===== config.mk =====
export PLATFORM = asap7
export DESIGN_NAME = parity_unit_flat
export DESIGN_NICKNAME = d
export VERILOG_FILES = /design/src/rtl/parity_pkg.sv /design/src/rtl/parity_unit_if.sv /design/src/rtl/parity_rx_chk.sv /design/src/rtl/parity_unit.sv /design/src/flat_wrapper.sv
export SDC_FILE = /design/constraint.sdc
export NUM_CORES = 1
export LEC_CHECK = 0
export BUFFER_PORTS_ARGS = -buffer_cell BUFx2_ASAP7_75t_R
export CAP_MARGIN = 30
export CORE_ASPECT_RATIO = 0.9
export CORE_MARGIN = 1
export CORE_UTILIZATION = 55
export CORNER = TC
export DETAILED_ROUTE_END_ITERATION = 12
export GPL_TIMING_DRIVEN = 0
export PLACE_DENSITY = 0.85
export SYNTH_ARGS = -nofsm -noshare
export SYNTH_HDL_FRONTEND = slang
export SYNTH_SLANG_ARGS = --single-unit

===== constraint.sdc =====
# times in ps, capacitances in fF
create_clock -name CLK -period 605 [get_ports CLK]
set_input_delay 30.25 -clock CLK [delete_from_list [all_inputs] [get_ports CLK]]
set_output_delay 30.25 -clock CLK [all_outputs]
set_load 2 [all_outputs]

===== src/rtl/parity_pkg.sv =====
// Shared definitions for the UART parity unit: parity modes, RX checker states
// and the mode-to-parity-bit mapping used by both the TX and RX paths.
package parity_pkg;

    localparam logic [1:0] PAR_EVEN  = 2'b00;
    localparam logic [1:0] PAR_ODD   = 2'b01;
    localparam logic [1:0] PAR_MARK  = 2'b10;
    localparam logic [1:0] PAR_SPACE = 2'b11;

    typedef enum logic [1:0] {
        RX_IDLE     = 2'b00,
        RX_ACC      = 2'b01,
        RX_WAIT_PAR = 2'b10
    } rx_state_t;

    // xor_in is the reduction XOR of the data bits; mark/space ignore it.
    function automatic logic par_sel(input logic [1:0] mode, input logic xor_in);
        case (mode)
            PAR_EVEN: return xor_in;
            PAR_ODD:  return ~xor_in;
            PAR_MARK: return 1'b1;
            default:  return 1'b0;
        endcase
    endfunction

endpackage


===== src/rtl/parity_unit_if.sv =====
// Bus bundle between the UART datapath and parity_unit.
// With PARITY_ERR_CNT_EN defined it also carries the error counter and its clear.
interface parity_unit_if #(parameter int WIDTH = 8);

    logic [WIDTH-1:0] P_DATA;
    logic             Data_Valid;
    logic             busy;
    logic             PAR_EN;
    logic [1:0]       PAR_TYP;
    logic             par_bit;
    logic             par_vld;
    logic             rx_bit_vld;
    logic             rx_bit;
    logic             rx_par_vld;
    logic             rx_par_bit;
    logic             rx_abort;
    logic             par_err;
    logic             chk_done;
`ifdef PARITY_ERR_CNT_EN
    logic [7:0]       err_cnt;
    logic             err_cnt_clr;

    modport master (
        output P_DATA, Data_Valid, busy, PAR_EN, PAR_TYP,
        output rx_bit_vld, rx_bit, rx_par_vld, rx_par_bit, rx_abort, err_cnt_clr,
        input  par_bit, par_vld, par_err, chk_done, err_cnt
    );

    modport slave (
        input  P_DATA, Data_Valid, busy, PAR_EN, PAR_TYP,
        input  rx_bit_vld, rx_bit, rx_par_vld, rx_par_bit, rx_abort, err_cnt_clr,
        output par_bit, par_vld, par_err, chk_done, err_cnt
    );
`else
    modport master (
        output P_DATA, Data_Valid, busy, PAR_EN, PAR_TYP,
        output rx_bit_vld, rx_bit, rx_par_vld, rx_par_bit, rx_abort,
        input  par_bit, par_vld, par_err, chk_done
    );

    modport slave (
        input  P_DATA, Data_Valid, busy, PAR_EN, PAR_TYP,
        input  rx_bit_vld, rx_bit, rx_par_vld, rx_par_bit, rx_abort,
        output par_bit, par_vld, par_err, chk_done
    );
`endif

endinterface


===== src/rtl/parity_rx_chk.sv =====
// RX parity checker: accumulates LSB-first data bits, then compares the parity bit.
// PARITY_ERR_CNT_EN adds a saturating 8-bit count of parity errors.
module parity_rx_chk
    import parity_pkg::*;
#(
    parameter int WIDTH = 8,
    parameter int CNT_W = $clog2(WIDTH + 1)
) (
    input  logic       clk,
    input  logic       rst_n,
    input  logic       par_en,
    input  logic [1:0] par_typ,
    input  logic       rx_bit_vld,
    input  logic       rx_bit,
    input  logic       rx_par_vld,
    input  logic       rx_par_bit,
    input  logic       rx_abort,
`ifdef PARITY_ERR_CNT_EN
    input  logic       err_cnt_clr,
    output logic [7:0] err_cnt,
`endif
    output logic       par_err,
    output logic       chk_done
);

    rx_state_t        state, state_nxt;
    logic [CNT_W-1:0] cnt, cnt_nxt, cnt_inc;
    logic             acc, acc_nxt;
    logic             err_nxt, done_nxt;

    assign cnt_inc = cnt + CNT_W'(1);

    always_ff @(posedge clk or negedge rst_n) begin
        if (!rst_n) begin
            state    <= RX_IDLE;
            cnt      <= '0;
            acc      <= 1'b0;
            par_err  <= 1'b0;
            chk_done <= 1'b0;
        end else begin
            state    <= state_nxt;
            cnt      <= cnt_nxt;
            acc      <= acc_nxt;
            par_err  <= err_nxt;
            chk_done <= done_nxt;
        end
    end

    // Abort wins over every strobe; in WAIT_PAR only the parity strobe matters.
    always_comb begin
        state_nxt = state;
        cnt_nxt   = cnt;
        acc_nxt   = acc;
        err_nxt   = 1'b0;
        done_nxt  = 1'b0;
        if (rx_abort) begin
            state_nxt = RX_IDLE;
            cnt_nxt   = '0;
            acc_nxt   = 1'b0;
        end else begin
            case (state)
                RX_IDLE: begin
                    if (rx_bit_vld) begin
                        acc_nxt   = rx_bit;
                        cnt_nxt   = CNT_W'(1);
                        state_nxt = (WIDTH == 1) ? RX_WAIT_PAR : RX_ACC;
                    end
                end
                RX_ACC: begin
                    if (rx_bit_vld) begin
                        acc_nxt = acc ^ rx_bit;
                        cnt_nxt = cnt_inc;
                        if (cnt_inc == CNT_W'(WIDTH)) begin
                            state_nxt = RX_WAIT_PAR;
                        end
                    end
                end
                RX_WAIT_PAR: begin
                    if (rx_par_vld) begin
                        err_nxt   = par_en && (rx_par_bit != par_sel(par_typ, acc));
                        done_nxt  = 1'b1;
                        state_nxt = RX_IDLE;
                        cnt_nxt   = '0;
                    end
                end
                default: begin
                    state_nxt = RX_IDLE;
                    cnt_nxt   = '0;
                    acc_nxt   = 1'b0;
                end
            endcase
        end
    end

`ifdef PARITY_ERR_CNT_EN
    always_ff @(posedge clk or negedge rst_n) begin
        if (!rst_n) begin
            err_cnt <= 8'd0;
        end else if (err_cnt_clr) begin
            err_cnt <= 8'd0;
        end else if (par_err && (err_cnt != 8'hFF)) begin
            err_cnt <= err_cnt + 8'd1;
        end
    end
`endif

endmodule


===== src/rtl/parity_unit.sv =====
// UART parity generator (TX, kept here) and checker (RX, in parity_rx_chk).
// Optional saturating error counter when PARITY_ERR_CNT_EN is defined.
module parity_unit
    import parity_pkg::*;
#(
    parameter int WIDTH = 8
) (
    input  logic          CLK,
    input  logic          RST,
    parity_unit_if.slave  bus
);

    localparam int CNT_W = $clog2(WIDTH + 1);

    logic tx_accept;
    logic tx_par_nxt;

    assign tx_accept  = bus.Data_Valid && !bus.busy;
    assign tx_par_nxt = bus.PAR_EN ? par_sel(bus.PAR_TYP, ^bus.P_DATA) : 1'b0;

    // par_bit only moves on an accepted frame so the serializer sees a stable bit.
    always_ff @(posedge CLK or negedge RST) begin
        if (!RST) begin
            bus.par_bit <= 1'b0;
            bus.par_vld <= 1'b0;
        end else begin
            bus.par_vld <= tx_accept;
            if (tx_accept) begin
                bus.par_bit <= tx_par_nxt;
            end
        end
    end

    parity_rx_chk #(
        .WIDTH (WIDTH),
        .CNT_W (CNT_W)
    ) u_rx_chk (
        .clk         (CLK),
        .rst_n       (RST),
        .par_en      (bus.PAR_EN),
        .par_typ     (bus.PAR_TYP),
        .rx_bit_vld  (bus.rx_bit_vld),
        .rx_bit      (bus.rx_bit),
        .rx_par_vld  (bus.rx_par_vld),
        .rx_par_bit  (bus.rx_par_bit),
        .rx_abort    (bus.rx_abort),
`ifdef PARITY_ERR_CNT_EN
        .err_cnt_clr (bus.err_cnt_clr),
        .err_cnt     (bus.err_cnt),
`endif
        .par_err     (bus.par_err),
        .chk_done    (bus.chk_done)
    );

endmodule


===== src/flat_wrapper.sv =====
// flat-port wrapper written by rule: the top's interface ports become plain ports
module parity_unit_flat import parity_pkg::*;
#(
    parameter int WIDTH = 8
)
  (CLK, RST, bus_P_DATA, bus_Data_Valid, bus_busy, bus_PAR_EN, bus_PAR_TYP, bus_rx_bit_vld, bus_rx_bit, bus_rx_par_vld, bus_rx_par_bit, bus_rx_abort, bus_par_bit, bus_par_vld, bus_par_err, bus_chk_done);
  parity_unit_if #(.WIDTH(WIDTH)) bus_i ();
  input  logic CLK;
  input  logic RST;
  input wire logic [$bits(bus_i.P_DATA)-1:0] bus_P_DATA;
  input wire logic [$bits(bus_i.Data_Valid)-1:0] bus_Data_Valid;
  input wire logic [$bits(bus_i.busy)-1:0] bus_busy;
  input wire logic [$bits(bus_i.PAR_EN)-1:0] bus_PAR_EN;
  input wire logic [$bits(bus_i.PAR_TYP)-1:0] bus_PAR_TYP;
  input wire logic [$bits(bus_i.rx_bit_vld)-1:0] bus_rx_bit_vld;
  input wire logic [$bits(bus_i.rx_bit)-1:0] bus_rx_bit;
  input wire logic [$bits(bus_i.rx_par_vld)-1:0] bus_rx_par_vld;
  input wire logic [$bits(bus_i.rx_par_bit)-1:0] bus_rx_par_bit;
  input wire logic [$bits(bus_i.rx_abort)-1:0] bus_rx_abort;
  output wire logic [$bits(bus_i.par_bit)-1:0] bus_par_bit;
  output wire logic [$bits(bus_i.par_vld)-1:0] bus_par_vld;
  output wire logic [$bits(bus_i.par_err)-1:0] bus_par_err;
  output wire logic [$bits(bus_i.chk_done)-1:0] bus_chk_done;
  assign bus_i.P_DATA = bus_P_DATA;
  assign bus_i.Data_Valid = bus_Data_Valid;
  assign bus_i.busy = bus_busy;
  assign bus_i.PAR_EN = bus_PAR_EN;
  assign bus_i.PAR_TYP = bus_PAR_TYP;
  assign bus_i.rx_bit_vld = bus_rx_bit_vld;
  assign bus_i.rx_bit = bus_rx_bit;
  assign bus_i.rx_par_vld = bus_rx_par_vld;
  assign bus_i.rx_par_bit = bus_rx_par_bit;
  assign bus_i.rx_abort = bus_rx_abort;
  assign bus_par_bit = bus_i.par_bit;
  assign bus_par_vld = bus_i.par_vld;
  assign bus_par_err = bus_i.par_err;
  assign bus_chk_done = bus_i.chk_done;
  parity_unit #(.WIDTH(WIDTH)) u_core (.CLK(CLK), .RST(RST), .bus(bus_i));
endmodule

===== asap7_excerpts/config.mk =====
# From asap7/config.mk (excerpt)
# The design's config.mk overrides what is set with ?=.
export DONT_USE_CELLS          = *x1p*_ASAP7* *xp*_ASAP7*
export DONT_USE_CELLS          += SDF* ICG*
export MIN_ROUTING_LAYER       ?= M2
export MIN_CLK_ROUTING_LAYER   ?= M4
export MAX_ROUTING_LAYER       ?= M7

===== asap7_excerpts/tech.lef =====
# From asap7/lef/asap7_tech_1x_201209.lef (excerpt)
LAYER M2
  TYPE ROUTING ;
  DIRECTION HORIZONTAL ;
  WIDTH 0.018 ;
  PITCH 0.045 0.036 ;
END M2
LAYER M3
  TYPE ROUTING ;
  DIRECTION VERTICAL ;
  PITCH 0.036 ;
  WIDTH 0.018 ;
END M3
LAYER M4
  TYPE ROUTING ;
  DIRECTION HORIZONTAL ;
  PITCH 0.048 ;
  WIDTH 0.024 ;
END M4
LAYER M5
  TYPE ROUTING ;
  DIRECTION VERTICAL ;
  PITCH 0.048 ;
  WIDTH 0.024 ;
END M5
LAYER M6
  TYPE ROUTING ;
  DIRECTION HORIZONTAL ;
  PITCH 0.064 ;
  WIDTH 0.032 ;
END M6
LAYER M7
  TYPE ROUTING ;
  DIRECTION VERTICAL ;
  PITCH 0.064 ;
  WIDTH 0.032 ;
  TYPE ROUTING ;
  DIRECTION VERTICAL ;
END M7
# From asap7/lef/asap7sc7p5t_28_R_1x_220121a.lef (excerpt)
SITE asap7sc7p5t
  CLASS CORE ;
  SIZE 0.054 BY 0.270 ;
END asap7sc7p5t

===== asap7_excerpts/setRC.tcl =====
# From asap7/setRC.tcl (excerpt)
# Resistance in kohm and capacitance in fF, per um of wire. Final timing uses extracted values instead.
set_layer_rc -layer M2 -resistance 4.62311E-02 -capacitance 1.84542E-01
set_layer_rc -layer M3 -resistance 3.63251E-02 -capacitance 1.53955E-01
set_layer_rc -layer M4 -resistance 2.03083E-02 -capacitance 1.89434E-01
set_layer_rc -layer M5 -resistance 1.93005E-02 -capacitance 1.71593E-01
set_layer_rc -layer M6 -resistance 1.18619E-02 -capacitance 1.76146E-01
set_layer_rc -layer M7 -resistance 1.25311E-02 -capacitance 1.47030E-01
set_wire_rc -signal -resistance 3.23151E-02 -capacitance 1.73323E-01
set_wire_rc -clock -resistance 5.13971E-02 -capacitance 1.44549E-01

===== asap7_excerpts/cells.lib =====
/* Parts of the Liberty data used for synthesis and timing (excerpt, values as in the source). It
   holds, for a selection of cell families, the type with the most total area after synthesis of the
   first run. Some cells of the worst setup path after synthesis of the first run are included. Some
   of that path's arcs have their delay table, in full. Further tables are examples, with their
   first few index points only. All files have the units and conditions of the first. Other cells,
   attributes and tables are omitted. */
/* asap7/lib/NLDM/asap7sc7p5t_INVBUF_RVT_TT_nldm_220122.lib.gz */
library (asap7sc7p5t_INVBUF_RVT_TT_nldm_211120) {
  delay_model : table_lookup;
  capacitive_load_unit (1,ff);
  leakage_power_unit : "1pW";
  time_unit : "1ps";
  voltage_unit : "1V";
  input_threshold_pct_fall : 50;
  input_threshold_pct_rise : 50;
  nom_temperature : 25;
  nom_voltage : 0.7;
  output_threshold_pct_fall : 50;
  output_threshold_pct_rise : 50;
  slew_lower_threshold_pct_fall : 10;
  slew_lower_threshold_pct_rise : 10;
  slew_upper_threshold_pct_fall : 90;
  slew_upper_threshold_pct_rise : 90;
  operating_conditions (PVT_0P7V_25C) {
    process : 1;
    temperature : 25;
    voltage : 0.7;
  }
  cell (INVx1_ASAP7_75t_R) {
    area : 0.04374;
    leakage_power () {
      value : 51.1588;
    }
    pin (Y) {
      direction : output;
      function : "!A";
    }
    pin (A) {
      direction : input;
      capacitance : 0.619928;
      rise_capacitance : 0.619928;
      fall_capacitance : 0.619647;
    }
  }
}
/* asap7/lib/NLDM/asap7sc7p5t_OA_RVT_TT_nldm_211120.lib.gz */
library (asap7sc7p5t_OA_RVT_TT_nldm_211120) {
  cell (OA21x2_ASAP7_75t_R) {
    area : 0.10206;
    leakage_power () {
      value : 177.822;
    }
    pin (Y) {
      direction : output;
      function : "(A1 * B) + (A2 * B)";
    }
    pin (A1) {
      direction : input;
      capacitance : 0.554684;
      rise_capacitance : 0.547145;
      fall_capacitance : 0.554684;
    }
    pin (A2) {
      direction : input;
      capacitance : 0.584891;
      rise_capacitance : 0.583924;
      fall_capacitance : 0.584891;
    }
    pin (B) {
      direction : input;
      capacitance : 0.572654;
      rise_capacitance : 0.572654;
      fall_capacitance : 0.565111;
    }
  }
}
/* asap7/lib/NLDM/asap7sc7p5t_SEQ_RVT_TT_nldm_220123.lib */
library (asap7sc7p5t_SEQ_RVT_TT_nldm_220123) {
  lu_table_template (delay_template_7x7) {
    variable_1 : input_net_transition;
    variable_2 : total_output_net_capacitance;
  }
  power_lut_template (passive_power_template_7x1) {
    variable_1 : input_transition_time;
  }
  cell (DFFASRHQNx1_ASAP7_75t_R) {
    area : 0.37908;
    leakage_power () {
      value : 288.555;
    }
    pin (QN) {
      direction : output;
      function : "IQN";
      timing () {
        related_pin : "CLK";
        timing_sense : non_unate;
        timing_type : rising_edge;
        cell_rise (delay_template_7x7) {
          index_1 ("5, 10, 20, 40, 80, 160, 320");
          index_2 ("0.72, 1.44, 2.88, 5.76, 11.52, 23.04, 46.08");
          values ( \
            "51.286, 56.4726, 65.0016, 79.1087, 103.387, 149.391, 240.437", \
            "53.0107, 58.1956, 66.7304, 80.8384, 105.117, 151.12, 242.151", \
            "56.3661, 61.5683, 70.0939, 84.197, 108.496, 154.343, 245.679", \
            "61.9452, 67.1315, 75.668, 89.7751, 114.05, 160.054, 251.087", \
            "69.8395, 75.034, 83.5705, 97.6775, 121.97, 167.944, 259.157", \
            "80.5917, 85.7686, 94.3048, 108.414, 132.658, 178.637, 269.669", \
            "94.6007, 99.7828, 108.309, 122.414, 146.703, 192.672, 283.54" \
          );
        }
      }
    }
    pin (CLK) {
      direction : input;
      capacitance : 0.462899;
      rise_capacitance : 0.462899;
      fall_capacitance : 0.461096;
      internal_power () {
        when : "(!D * !RESETN * !SETN * !QN)";
        rise_power (passive_power_template_7x1) {
          index_1 ("5, 10, 20");
          values ( \
            "0.267014, 0.264108, 0.259228" \
          );
        }
      }
    }
    pin (D) {
      direction : input;
      capacitance : 0.561679;
      rise_capacitance : 0.561679;
      fall_capacitance : 0.558755;
    }
    pin (RESETN) {
      direction : input;
      capacitance : 0.73979;
      rise_capacitance : 0.73979;
      fall_capacitance : 0.737324;
    }
    pin (SETN) {
      direction : input;
      capacitance : 1.07945;
      rise_capacitance : 1.07724;
      fall_capacitance : 1.07945;
    }
    ff (IQN,IQNN) {
      clear : "!SETN";
      clocked_on : "CLK";
      next_state : "!D";
      preset : "!RESETN";
    }
  }
}
/* asap7/lib/NLDM/asap7sc7p5t_SIMPLE_RVT_TT_nldm_211120.lib.gz */
library (asap7sc7p5t_SIMPLE_RVT_TT_nldm_211120) {
  lu_table_template (delay_template_7x7_x1) {
    variable_1 : input_net_transition;
    variable_2 : total_output_net_capacitance;
  }
  cell (OR3x1_ASAP7_75t_R) {
    area : 0.08748;
    pin (Y) {
      direction : output;
      function : "(A) + (B) + (C)";
      timing () {
        related_pin : "A";
        timing_sense : positive_unate;
        timing_type : combinational;
        cell_fall (delay_template_7x7_x1) {
          index_1 ("5, 10, 20, 40, 80, 160, 320");
          index_2 ("0.72, 1.44, 2.88, 5.76, 11.52, 23.04, 46.08");
          values ( \
            "25.7458, 29.3404, 35.2803, 45.5561, 64.7056, 102.143, 176.808", \
            "26.7856, 30.3813, 36.3023, 46.604, 65.7187, 103.179, 177.828", \
            "29.6559, 33.2429, 39.1567, 49.4658, 68.614, 106.062, 180.722", \
            "35.1281, 38.7962, 44.7739, 55.0552, 74.2353, 111.694, 186.353", \
            "43.2963, 47.0516, 53.1983, 63.8639, 83.2008, 120.714, 195.362", \
            "55.0486, 59.0514, 65.3853, 75.8466, 95.5756, 133.269, 208.129", \
            "72.1277, 76.5694, 83.3569, 94.335, 113.851, 151.605, 226.904" \
          );
        }
      }
    }
    pin (A) {
      direction : input;
      capacitance : 0.591509;
      rise_capacitance : 0.591509;
      fall_capacitance : 0.589412;
    }
    pin (B) {
      direction : input;
      capacitance : 0.553062;
      rise_capacitance : 0.541743;
      fall_capacitance : 0.553062;
    }
    pin (C) {
      direction : input;
      capacitance : 0.553348;
      rise_capacitance : 0.540973;
      fall_capacitance : 0.553348;
    }
  }
  cell (XNOR2x2_ASAP7_75t_R) {
    area : 0.16038;
    leakage_power () {
      value : 236.537;
    }
    pin (Y) {
      direction : output;
      function : "(A * B) + (!A * !B)";
    }
    pin (A) {
      direction : input;
      capacitance : 0.972655;
      rise_capacitance : 0.968393;
      fall_capacitance : 0.972655;
    }
    pin (B) {
      direction : input;
      capacitance : 0.940348;
      rise_capacitance : 0.940348;
      fall_capacitance : 0.83577;
    }
  }
}

; Word-level counts from Yosys, hierarchy flattened
; Cells that the tools add are included.
[op_classes]
n_addsub = 1
n_eq_ne = 11
muxes = 27
bitwise = 3
n_reduce_logical = 9
[ops]
columns = op, n
row1 = 2-to-1 mux 4 bit, 4
row2 = 2-to-1 mux 1 bit, 13
row3 = "inequality test 3 bit, second input constant", 4
row4 = case mux 4 bit (3 select lines), 1
row5 = 2-to-1 mux 2 bit, 5
row6 = case mux 1 bit (3 select lines), 3
row7 = XOR reduction 8 bit, 1
row8 = case mux 2 bit (3 select lines), 1
row9 = AND reduction 3 bit, 2
row10 = "adder 4 x 1 -> 4 bit, second input constant", 1
row11 = "equality test 2 x 1 -> 1 bit, second input constant", 2
row12 = "equality test 2 bit, second input constant", 2
row13 = "equality test 4 bit, second input constant", 1
row14 = logical NOT 2 bit, 2
row15 = AND reduction 4 bit, 1
row16 = logical AND 1 bit, 2
row17 = "inequality test 2 bit, second input constant", 1
row18 = NOT 1 bit, 2
row19 = logical NOT 1 bit, 1
row20 = inequality test 1 bit, 1
row21 = bitwise XOR 1 bit, 1
[word_totals]
ff_bits = 11
out_inout_bits = 4
elab_cells = 58

; Depth between registers and ports, before layout
; Gate-level depths: netlist of the first run.
[depth]
ltp_word = 10
mapped_depth = 5
ltp_nobuf = 5

; Hierarchy
; Synthesis of the first run repeated with hierarchy kept, for this count alone.
[hier_totals]
cells_unflattened = 80
hier_area_um2 = 10.745
[by_module_without_submodules]
columns = mod, n_inst, cells_per_inst, area_each_um2, seq_area_each_um2
row1 = parity_rx_chk, 1, 57, 7.844, 3.412
row2 = parity_unit, 1, 23, 2.901, 0.758

; Worst setup path after synthesis of the first run
; Ideal clock, no wire load.
[synth_path]
path_kind = reg2reg
from = register u_core.u_rx_chk.state[0]
to = register u_core.u_rx_chk.state[0]
arrival_time_ps = 219.5
path_slack_ps = 377.2
path_stages_with_launch = 6
path_buffers = 0
period_less_slack_ps = 227.8
path_cell_list = DFFASRHQNx1 > INVx2 > OR3x1 > AO21x2 > OA211x2 > AO21x2
[synth_between]
elab_chain_cells = 3
elab_cells_between_ends = 10
[synth_lines]
columns = item, line
row1 = "start, declared", parity_rx_chk.sv:26  ; rx_state_t state, state_nxt;
row2 = "start signal, assigned", parity_rx_chk.sv:41  ; state <= state_nxt;
row3 = "equality test 2 x 1 -> 1 bit, or another cell as far along", parity_rx_chk.sv:61  ; case (state)
row4 = inequality test 3 bit (no line) / case mux 2 bit (3 select lines) (equally long branches), n/a
row5 = AND reduction 4 bit (no line) / 2-to-1 mux 2 bit (equally long branches), n/a
; Several ways; a longest one is shown, not always the timed one.
; A chain may end at the register's enable or synchronous reset.

; Worst setup path in the final report of the first run
; Same ends and word-level chain as after synthesis.

; Cells and area after synthesis of the first run, for the excerpt's cell types
[synth_cells_by_type]
columns = cell, n, area_um2
row1 = DFFASRHQNx1, 11, 4.170
row2 = XNOR2x2, 6, 0.962
row3 = INVx1, 14, 0.612
row4 = OA21x2, 5, 0.510
row5 = OR3x1, 5, 0.437
row6 = other types (18), 36, 3.776
row7 = total, 77, 10.468

; Worst setup path after synthesis of the first run, arc by arc
; Ideal clock, no wire load.
[synth_launch]
path_kind = reg2reg
launch_clk_at_ps = 0.0
[synth_path_arcs]
columns = cell, arc, edge_in_out, in_slew_ps, output_load_fF, arc_delay_ps
row1 = DFFASRHQNx1, CLK -> QN, rise -> rise, 0.0, 5.31, 75.2
row2 = INVx2, A -> Y, rise -> fall, 59.5, 1.14, 13.3
row3 = OR3x1, A -> Y, fall -> fall, 15.3, 1.53, 32.3
row4 = AO21x2, A2 -> Y, fall -> fall, 18.0, 4.28, 33.6
row5 = OA211x2, C -> Y, fall -> fall, 20.7, 0.57, 39.9
row6 = AO21x2, B -> Y, fall -> fall, 12.6, 0.56, 25.2
[synth_capture]
arrival_time_ps = 219.5
required_time_ps = 596.6
path_slack_ps = 377.2

==> results.toml, run 1 <==
[cells_and_area]
antenna_cells = 0
drive_gt1_frac = 0.443
area_delta_synth_final_pct = 32.0
nets = 136
layout_commonest_cell = "BUFx2"
layout_common_cells = "BUFx2, INVx1, DFFASRHQNx1, TIEHIx1, XNOR2x2"

[routing]
wire_per_inst_um = 1.15
avgViaCountPerCell = 5.46
wirelength_um = 167
ant_nets = 0
drt_iter0_drc = 32
drc = 0
vias = 792
firstDrtPassIters = 2

[sta]
rsz0062_at_grt = "false"
hold_viol = 0
final.setup.tns_ps = 0
min_period_ps = 241
slew_viol_final = 0
fin_skew_ps = 2.88
setup_viol = 0
tightest_slew_ps = 69.6
final.period_utilization = 0.399
slew_headroom = 0.782
max_freq_mhz = 4150

[job]
cap_violations = 0

[clock_network]
clock-sinks = 11
ctsResizeCount = 0
cts_buffers = 3
cts_max_path_buffers = 2
clk_latency_ps = 39
h-tree-depth = 1
cts_root_buffer = "BUFx2"
postCtsSetupBuffers = 0
path_clk_slew_ps = 21
cts_tree = "built"

[power]
powerDensity_nw_per_um2 = 3750
leakage_nw = 8.96
peakVddDrop_mv = 1.52
power.total_mw = 0.0518

[floorplan]
dieArea_um2 = 40.5
fp-row-count = 15
fp.coreArea_um2 = 18.4
boundaryPins = 24
start_util = 0.570
dieHeight_um = 6.14
die_w_um = 6.60

[run_status]
outcome = "completed"

[worst_setup_path]
reg2reg_slack_ps = 364
cpPeakStageDelay_ps = 86
startpoint = "u_core.u_rx_chk.state[0]"
crit_top_cell = "AO21x2"
crit_buf_inv = 1
critPathKind = "reg -> reg"
crit_required_ps = 642
crit_fanout = 8
critical-path-top-delay-family = "compound AO/OA/AOI/OAI gates"
r2r_end = "u_core.u_rx_chk.state[0]"
cp-end-kind = "flop"
cp-start-kind = "flop"
cp_slowest_cell = "DFFASRHQNx1"
worstReg2RegStart = "u_core.u_rx_chk.state[0]"
worstPathCellList = "INVx2, OR3x1, AO21x2, OA211x2, AO21x2"
worst-r2r-cell-count = 5
arrival_ps = 278

[placed_design]
io_buffers = 23
gp_congestion = 0.470
hpwl_um = 151

[synthesis]
avgSynthCellArea_um2 = 0.136
yosysWarnings = 1
netlist_area_um2 = 10.5
seq_area_frac_synth = 0.398
ys_types = 23
synth-seq-cells = 11
synthCells = 77

[global_routing]
grt_pass1_wl_um = 285
grt_pass1_vias = 786
grt_overflow = 0
grt_max_degree = 12
grt_usage = 0.0558

[worst_hold_path]
min_path_type = "in -> async"
==> worst register-to-register path, stage delays in order, from the launching register on <==
cell	delay, ps
DFFASRHQNx1	86
INVx2	16
OR3x1	34
AO21x2	36
OA211x2	42
AO21x2	25
==> stage by stage <==
step / instances / hold WS (ps) / utilization / worst slack, ps / area [µm²]
5_1_grt: 145 / 2.28 / 0.752 / 357 / 13.8
6_report: 145 / 1.61 / 0.752 / 364 / 13.8
3_3_place_gp: 140 / 33.8 / 0.733 / 367 / 13.5
3_5_place_dp: 140 / 33.6 / 0.733 / 366 / 13.5
2_1_floorplan: 87 / 9.09 / - / 377 / 10.9
4_1_cts: 145 / 2.03 / 0.752 / 365 / 13.8
==> power by group <==
group / switching, mW / internal (mW) / leakage (nW)
Sequential: 0.00271 / 0.0173 / 1.69
Combinational: 0.00800 / 0.0103 / 6.99
Clock: 0.00685 / 0.00669 / 0.273
Total: 0.0176 / 0.0342 / 8.96
==> routing by layer <==
metal | GRT usage | vias up | wire length [µm] | part of all wire
M7 | 0 | - | 0 | 0
M6 | 0 | 0 | 0 | 0
M5 | 0.0203 | 0 | 8 | 0.048
M4 | 0.0255 | 13 | 20 | 0.12
M3 | 0.115 | 47 | 83 | 0.50
M2 | 0.112 | 413 | 54 | 0.32
M1 | - | 319 | - | -
==> timing repair <==
action                                 in CTS  in global routing
hold buffers                                1                  0
setup endpoints to repair                   0                  0
endpoints found under the hold margin      11                  0
==> logic make-up (layout without fill, tap and decap cells) <==
logic type	after synthesis	after routing	synth area share
AOI/OAI and AO/OA	20	20	0.212
xor gates and xnor gates	9	9	0.139
buffers and inverters	15	43	0.0641
DFF	11	11	0.398
other	1	11	0.00418
and+or+nand+nor	21	21	0.182
==> layout make-up <==
cell class / instances / area, µm²
clock buffers: 4 / 0.292
fillers: 111 / 4.55
inverters: 15 / 0.671
multi-input cells: 50 / 5.58
flip-flops and latches: 11 / 4.17
well taps: 30 / 0.875
tie cells: 11 / 0.481
repair buffers: 24 / 1.75
==> worst max-delay path by stage <==
stage,to,slack [ps],depth (start not counted)
after floorplan,u_core.u_rx_chk.state[0],377,5
after global placement,u_core.u_rx_chk.state[0],367,5
after detailed placement,u_core.u_rx_chk.state[0],366,5
after CTS,u_core.u_rx_chk.state[0],365,5
after global routing,u_core.u_rx_chk.state[0],357,5
final,u_core.u_rx_chk.state[0],364,5
==> synth_stat cells, drive strengths merged <==
library cell	n	share of area
AO21	5	0.046
TIEHI	1	0.0042
OA21	5	0.049
XNOR2	7	0.11
XOR2	2	0.031
OR4	2	0.021
AO32	1	0.011
OA211	3	0.033
OAI22	2	0.028
OAI21	2	0.022
NOR2	4	0.033
INV	15	0.064
AOI21	2	0.022
AND2	1	0.0084
OR3	5	0.042
AND4	1	0.011
NAND2	4	0.033
DFFASRHQN	11	0.40
AND3	4	0.033
==> sequential cells by signal, indices dropped and copies added (netlist names) <==
name	count
u_core.u_rx_chk.chk_done	1
u_core.bus.par_bit	1
u_core.u_rx_chk.state	2
u_core.u_rx_chk.acc	1
u_core.u_rx_chk.par_err	1
u_core.u_rx_chk.cnt	4
u_core.bus.par_vld	1
No activity file was read; power rests on OpenSTA's default activity.
==> inputs of run 2 (changes only) <==
Settings changed: CORE_UTILIZATION 55 to 46, PLACE_DENSITY 0.85 to 0.77.
Clock period 605 ps to 199 ps, I/O delays scaled along.
==> run 2 against run 1 <==
Net effect:
- the flow now finishes with violations (setup timing)
- sequential power rose to 2.9 times the previous value
- clock power rose to 3.1 times the previous value
- cell area is 13% higher
- worst hold slack better by 2.1 ps
- via count grew 13%
- critical path depth unchanged
- combinational power rose to 4.0 times the previous value
- cell count grew 15%
- critical path type unchanged
- utilization down 2.4 points
==> results.toml, run 2 (synthesis results as in run 1) <==
[run_status]
outcome = "finished, violations left"
violations = "setup timing"

[placed_design]
hpwl_um = 149
gp_congestion = 0.481
place.detailed.instances = 142
io_buffers = 23

[sta]
hold_viol = 0
setup_viol = 6
fin_hold_ws_ps = 3.73
max_freq_mhz = 4700
tightest_slew_ps = 48.1
setup_ws_ps = -13.8
slew_headroom = 0.850
rsz0062_at_grt = "true"
final.period_utilization = 1.07
fin_skew_ps = 2.89
min_period_ps = 213
slew_viol_final = 0

[global_routing]
grt_usage = 0.0603
grt_max_degree = 12
grt_overflow = 0
grt_pass1_vias = 876
grt_pass1_wl_um = 348

[worst_setup_path]
crit_top_cell = "AO21x2"
cpPeakStageDelay_ps = 66
arrival_ps = 249
cp-start-kind = "flop"
worst-r2r-cell-count = 5
critPathKind = "reg -> reg"
cp-end-kind = "flop"
cp_slowest_cell = "DFFASRHQNx1"
reg2reg_slack_ps = -14
worstPathCellList = "INVx2, OR3x1, AO21x2, OA211x2, AO21x2"
crit_fanout = 6
critical-path-top-delay-family = "compound AO/OA/AOI/OAI gates"
crit_buf_inv = 1
r2r_end = "u_core.u_rx_chk.cnt[0]"
worstReg2RegStart = "u_core.u_rx_chk.state[0]"
crit_required_ps = 235

[cells_and_area]
nets = 156
layout_common_cells = "BUFx2, INVx1, BUFx3, DFFASRHQNx1, TIEHIx1"
area_delta_synth_final_pct = 49.3
largest_register_ffs = 4
antenna_cells = 0
layout_commonest_cell = "BUFx2"
largestRegisters = "u_core.u_rx_chk.cnt: 4 flops, u_core.u_rx_chk.state: 2 flops"
utilization = 0.728
fin_cells = 167
drive_gt1_frac = 0.533
largest-register = "u_core.u_rx_chk.cnt"
n_fill_cell = 123

[routing]
firstDrtPassIters = 2
ant_nets = 0
avgViaCountPerCell = 5.36
drc = 0
drt-m2-wl_um = 72
vias = 895
wirelength_um = 213
drt_iter0_drc = 8
wl_m3_um = 103
wire_per_inst_um = 1.28
m4WireLength_um = 23

[floorplan]
dieArea_um2 = 45.9
start_util = 0.488
fp.coreArea_um2 = 21.5
die_w_um = 7.03
fp-row-count = 16
boundaryPins = 24
dieHeight_um = 6.53

[worst_hold_path]
holdPathEnd = "u_core.u_rx_chk.acc"
min_path_type = "in -> reg"
holdPathStages = 3
hold_start = "bus_rx_abort"

[clock_network]
cts_buffers = 3
cts_tree = "built"
h-tree-depth = 1
clock-sinks = 11
path_clk_slew_ps = 20
cts_max_path_buffers = 2
clk_latency_ps = 40
cts_root_buffer = "BUFx2"

[power]
power.total_mw = 0.172
leakage_nw = 11.8
peakVddDrop_mv = 5.21
powerDensity_nw_per_um2 = 11000

[job]
cap_violations = 0
==> run 2: changes by cell type in the layout (fill, tap and decap cells not counted) <==
cell | previous run | this run
INVx3 | 0 | 1
INVx1 | 14 | 13
BUFx2 | 28 | 34
BUFx6f | 0 | 1
BUFx3 | 0 | 13
==> run 2: power breakdown <==
| part | total, mW | switching [mW] | internal, mW |
|---|---|---|---|
| logic | 0.0725 | 0.0315 | 0.0411 |
| clock network | 0.0418 | 0.0215 | 0.0203 |
| registers | 0.0571 | 0.00468 | 0.0525 |
==> run 2: cell type report <==
class	instances	area, µm²	area share
clock buffer	4	0.292	0.0187
inverter	15	0.700	0.0448
multi-input combinational	50	5.58	0.357
sequential	11	4.17	0.267
tap	32	0.933	0.0597
tie	11	0.481	0.0308
timing repair buffer	44	3.47	0.222
==> run 2: how the worst max path moves through the flow <==
| stage | startpoint | end | slack [ps] | cells past startpoint |
|---|---|---|---|---|
| floorplan | u_core.u_rx_chk.state[0] | u_core.u_rx_chk.state[0] | -29 | 5 |
| global placement | u_core.u_rx_chk.state[0] | u_core.u_rx_chk.state[0] | -39 | 5 |
| detailed placement | u_core.u_rx_chk.state[0] | u_core.u_rx_chk.state[0] | -41 | 5 |
| CTS | u_core.u_rx_chk.state[0] | u_core.u_rx_chk.cnt[0] | -13 | 5 |
| global route | u_core.u_rx_chk.state[0] | u_core.u_rx_chk.cnt[0] | -18 | 5 |
| finish | u_core.u_rx_chk.state[0] | u_core.u_rx_chk.cnt[0] | -14 | 5 |
==> run 2: tightest hold or removal path: stages <==
cell,delay (ps)
BUFx2,19
INVx1,13
OA21x2,18
==> run 2: layer usage <==
metal / share of wire / GRT usage
M3: 0.48 / 0.116
M5: 0.061 / 0.0350
M6: 0 / 0
M7: 0 / 0
M4: 0.11 / 0.0236
M2: 0.34 / 0.123
==> run 2: stage by stage <==
stage          worst slack [ps]  area, µm²  TNS [ps]
2_1_floorplan             -28.8       10.9     -96.1
3_3_place_gp              -39.3       13.5      -152
3_5_place_dp              -40.8       13.5      -160
4_1_cts                   -12.6       15.1     -38.8
5_1_grt                   -18.0       15.6     -79.0
6_report                  -13.8       15.6     -49.5
==> run 2: repair_timing <==
action / CTS / global route
gates resized for setup: 1 / 2
gates cloned: 0 / 0
setup endpoints to repair: 7 / 7
setup buffers: 9 / 6
hold buffers: 7 / 0
endpoints found under the hold margin: 14 / 0
pin swaps: 11 / 9
==> inputs of run 3 (changes only) <==
Settings changed: BUFFER_PORTS_ARGS -buffer_cell BUFx2_ASAP7_75t_R to -buffer_cell BUFx4_ASAP7_75t_R, CELL_PAD_IN_SITES_DETAIL_PLACEMENT set to 1, CELL_PAD_IN_SITES_GLOBAL_PLACEMENT set to 2, CORE_UTILIZATION 46 to 29, PLACE_DENSITY 0.77 to 0.76.
==> run 3 against run 2 <==
Net effect:
- the run still ends with setup timing unresolved
- setup slack worse by 2.2 ps
- sequential share of layout area is 0.51 points lower
- global-route usage is 1.6 points lower
- wire length is 0.47% higher
- combinational power is 5.8% lower
- count of clock-buffer cells in the layout stayed put
- cell area is 2.0% higher
- critical path type unchanged
- largest cell class unchanged
- largest power group unchanged
==> results.toml, run 3 (synthesis results as in run 1) <==
[run_status]
outcome = "finished, violations left"
violations = "setup timing"

[global_routing]
grt_overflow = 0
grt_usage = 0.0439
grt_max_degree = 12
grt_pass1_wl_um = 355
grt_pass1_vias = 863

[worst_setup_path]
cp-start-kind = "flop"
worst-r2r-cell-count = 4
worstPathCellList = "OR3x1, AO21x2, OA211x2, AO21x2"
critPathKind = "reg -> reg"
crit_fanout = 5
cpPeakStageDelay_ps = 76
crit_top_cell = "AO21x2"
cp-end-kind = "flop"
arrival_ps = 249
cp_slowest_cell = "DFFASRHQNx1"
crit_required_ps = 233

[cells_and_area]
largest-register = "u_core.u_rx_chk.cnt"
nets = 149
fin_cells = 168
largest_register_ffs = 4
largestRegisters = "u_core.u_rx_chk.cnt: 4 flops, u_core.u_rx_chk.state: 2 flops"
area_delta_synth_final_pct = 52.2
drive_gt1_frac = 0.508
layout_commonest_cell = "BUFx4"
antenna_cells = 0
layout_common_cells = "BUFx4, INVx1, DFFASRHQNx1, TIEHIx1, BUFx3"
final_area_um2 = 15.9

[clock_network]
cts_tree = "built"
h-tree-depth = 1
path_clk_slew_ps = 22
cts_max_path_buffers = 2
clk_latency_ps = 40
clock-sinks = 11
cts_root_buffer = "BUFx2"
cts_buffers = 3

[routing]
drc = 0
avgViaCountPerCell = 5.14
drt_iter0_drc = 16
wirelength_um = 214
ant_nets = 0
firstDrtPassIters = 2
wire_per_inst_um = 1.27
vias = 863

[floorplan]
boundaryPins = 24
dieArea_um2 = 64.2
dieHeight_um = 7.70
start_util = 0.309
die_w_um = 8.33
fp-row-count = 20
fp.coreArea_um2 = 33.8

[sta]
min_period_ps = 215
rsz0062_at_grt = "true"
setup_ws_ps = -16.0
final.period_utilization = 1.08
hold_viol = 0
fin_skew_ps = 3.35
setup_viol = 6
max_freq_mhz = 4650
slew_viol_final = 0
tightest_slew_ps = 50.4
slew_headroom = 0.842

[placed_design]
place_ws_ps = -42.9
io_buffers = 23
placed_area_um2 = 14.4
hpwl_um = 173
gp_congestion = 0.469
place.detailed.instances = 150

[job]
cap_violations = 0

[power]
powerDensity_nw_per_um2 = 10600
leakage_nw = 12.0
peakVddDrop_mv = 2.12

[worst_hold_path]
holdPathStages = 3
min_path_type = "in -> reg"
[run 3: changes by cell type in the layout (fill, tap and decap cells not counted), sizes merged]
cell,previous run,this run
BUF,48,41
[run 3: cell type report]
class	count	area (µm²)
sequential	11	4.17
inverter	15	0.671
fill	243	17.9
tie	11	0.481
timing repair buffer	37	3.51
multi-input combinational	50	5.64
clock buffer	4	0.292
tap	40	1.17
[run 3: layer usage]
| layer | vias up | wire, µm | GRT usage |
|---|---|---|---|
| M7 | - | 0 | 0 |
| M6 | 0 | 0 | 0 |
| M5 | 0 | 14 | 0.0295 |
| M4 | 12 | 20 | 0.0192 |
| M3 | 44 | 97 | 0.0765 |
| M2 | 461 | 81 | 0.0936 |
| M1 | 346 | - | - |
[run 3: repair_timing]
action	in CTS	in global routing
setup endpoints to repair	8	6
resized for setup	0	1
hold buffers	4	0
setup buffers	6	4
hold endpoints to repair	13	0
pin swaps	3	3
[run 3: critical path, delay by kind of cell (launching register included)]
family,cells,cell delay (ps)
simple gates,1,40
flops,1,76
compound gates,3,92
[run 3: metrics by stage]
step / hold WS, ps / setup TNS, ps / utilization / power (mW)
6_report: 2.33 / -87.6 / 0.471 / 0.169
5_1_grt: 1.63 / -106 / 0.471 / 0.176
4_1_cts: 1.41 / -89.9 / 0.459 / 0.168
3_5_place_dp: 14.5 / -172 / 0.426 / 0.123
3_3_place_gp: 14.3 / -164 / 0.426 / 0.122
2_1_floorplan: -11.2 / -96.1 / - / 0.103
[run 3: report_power, final]
part,switching (mW),total [mW],internal (mW)
clock network,0.0214,0.0418,0.0204
logic,0.0272,0.0683,0.0410
registers,0.00694,0.0594,0.0525
[run 3: worst paths after layout]
check	endpoint	slack [ps]	start
worst max-delay path	u_core.u_rx_chk.state[0]	-16	u_core.u_rx_chk.state[1]
worst min-delay path	u_core.bus.par_vld	2	bus_Data_Valid
worst max register to register	u_core.u_rx_chk.state[0]	-16	u_core.u_rx_chk.state[1]
worst min register to register	u_core.u_rx_chk.cnt[3]	59	u_core.u_rx_chk.cnt[3]
max in group asynchronous	u_core.bus.par_bit	177	RST
min in group asynchronous	u_core.u_rx_chk.state[1]	3	RST
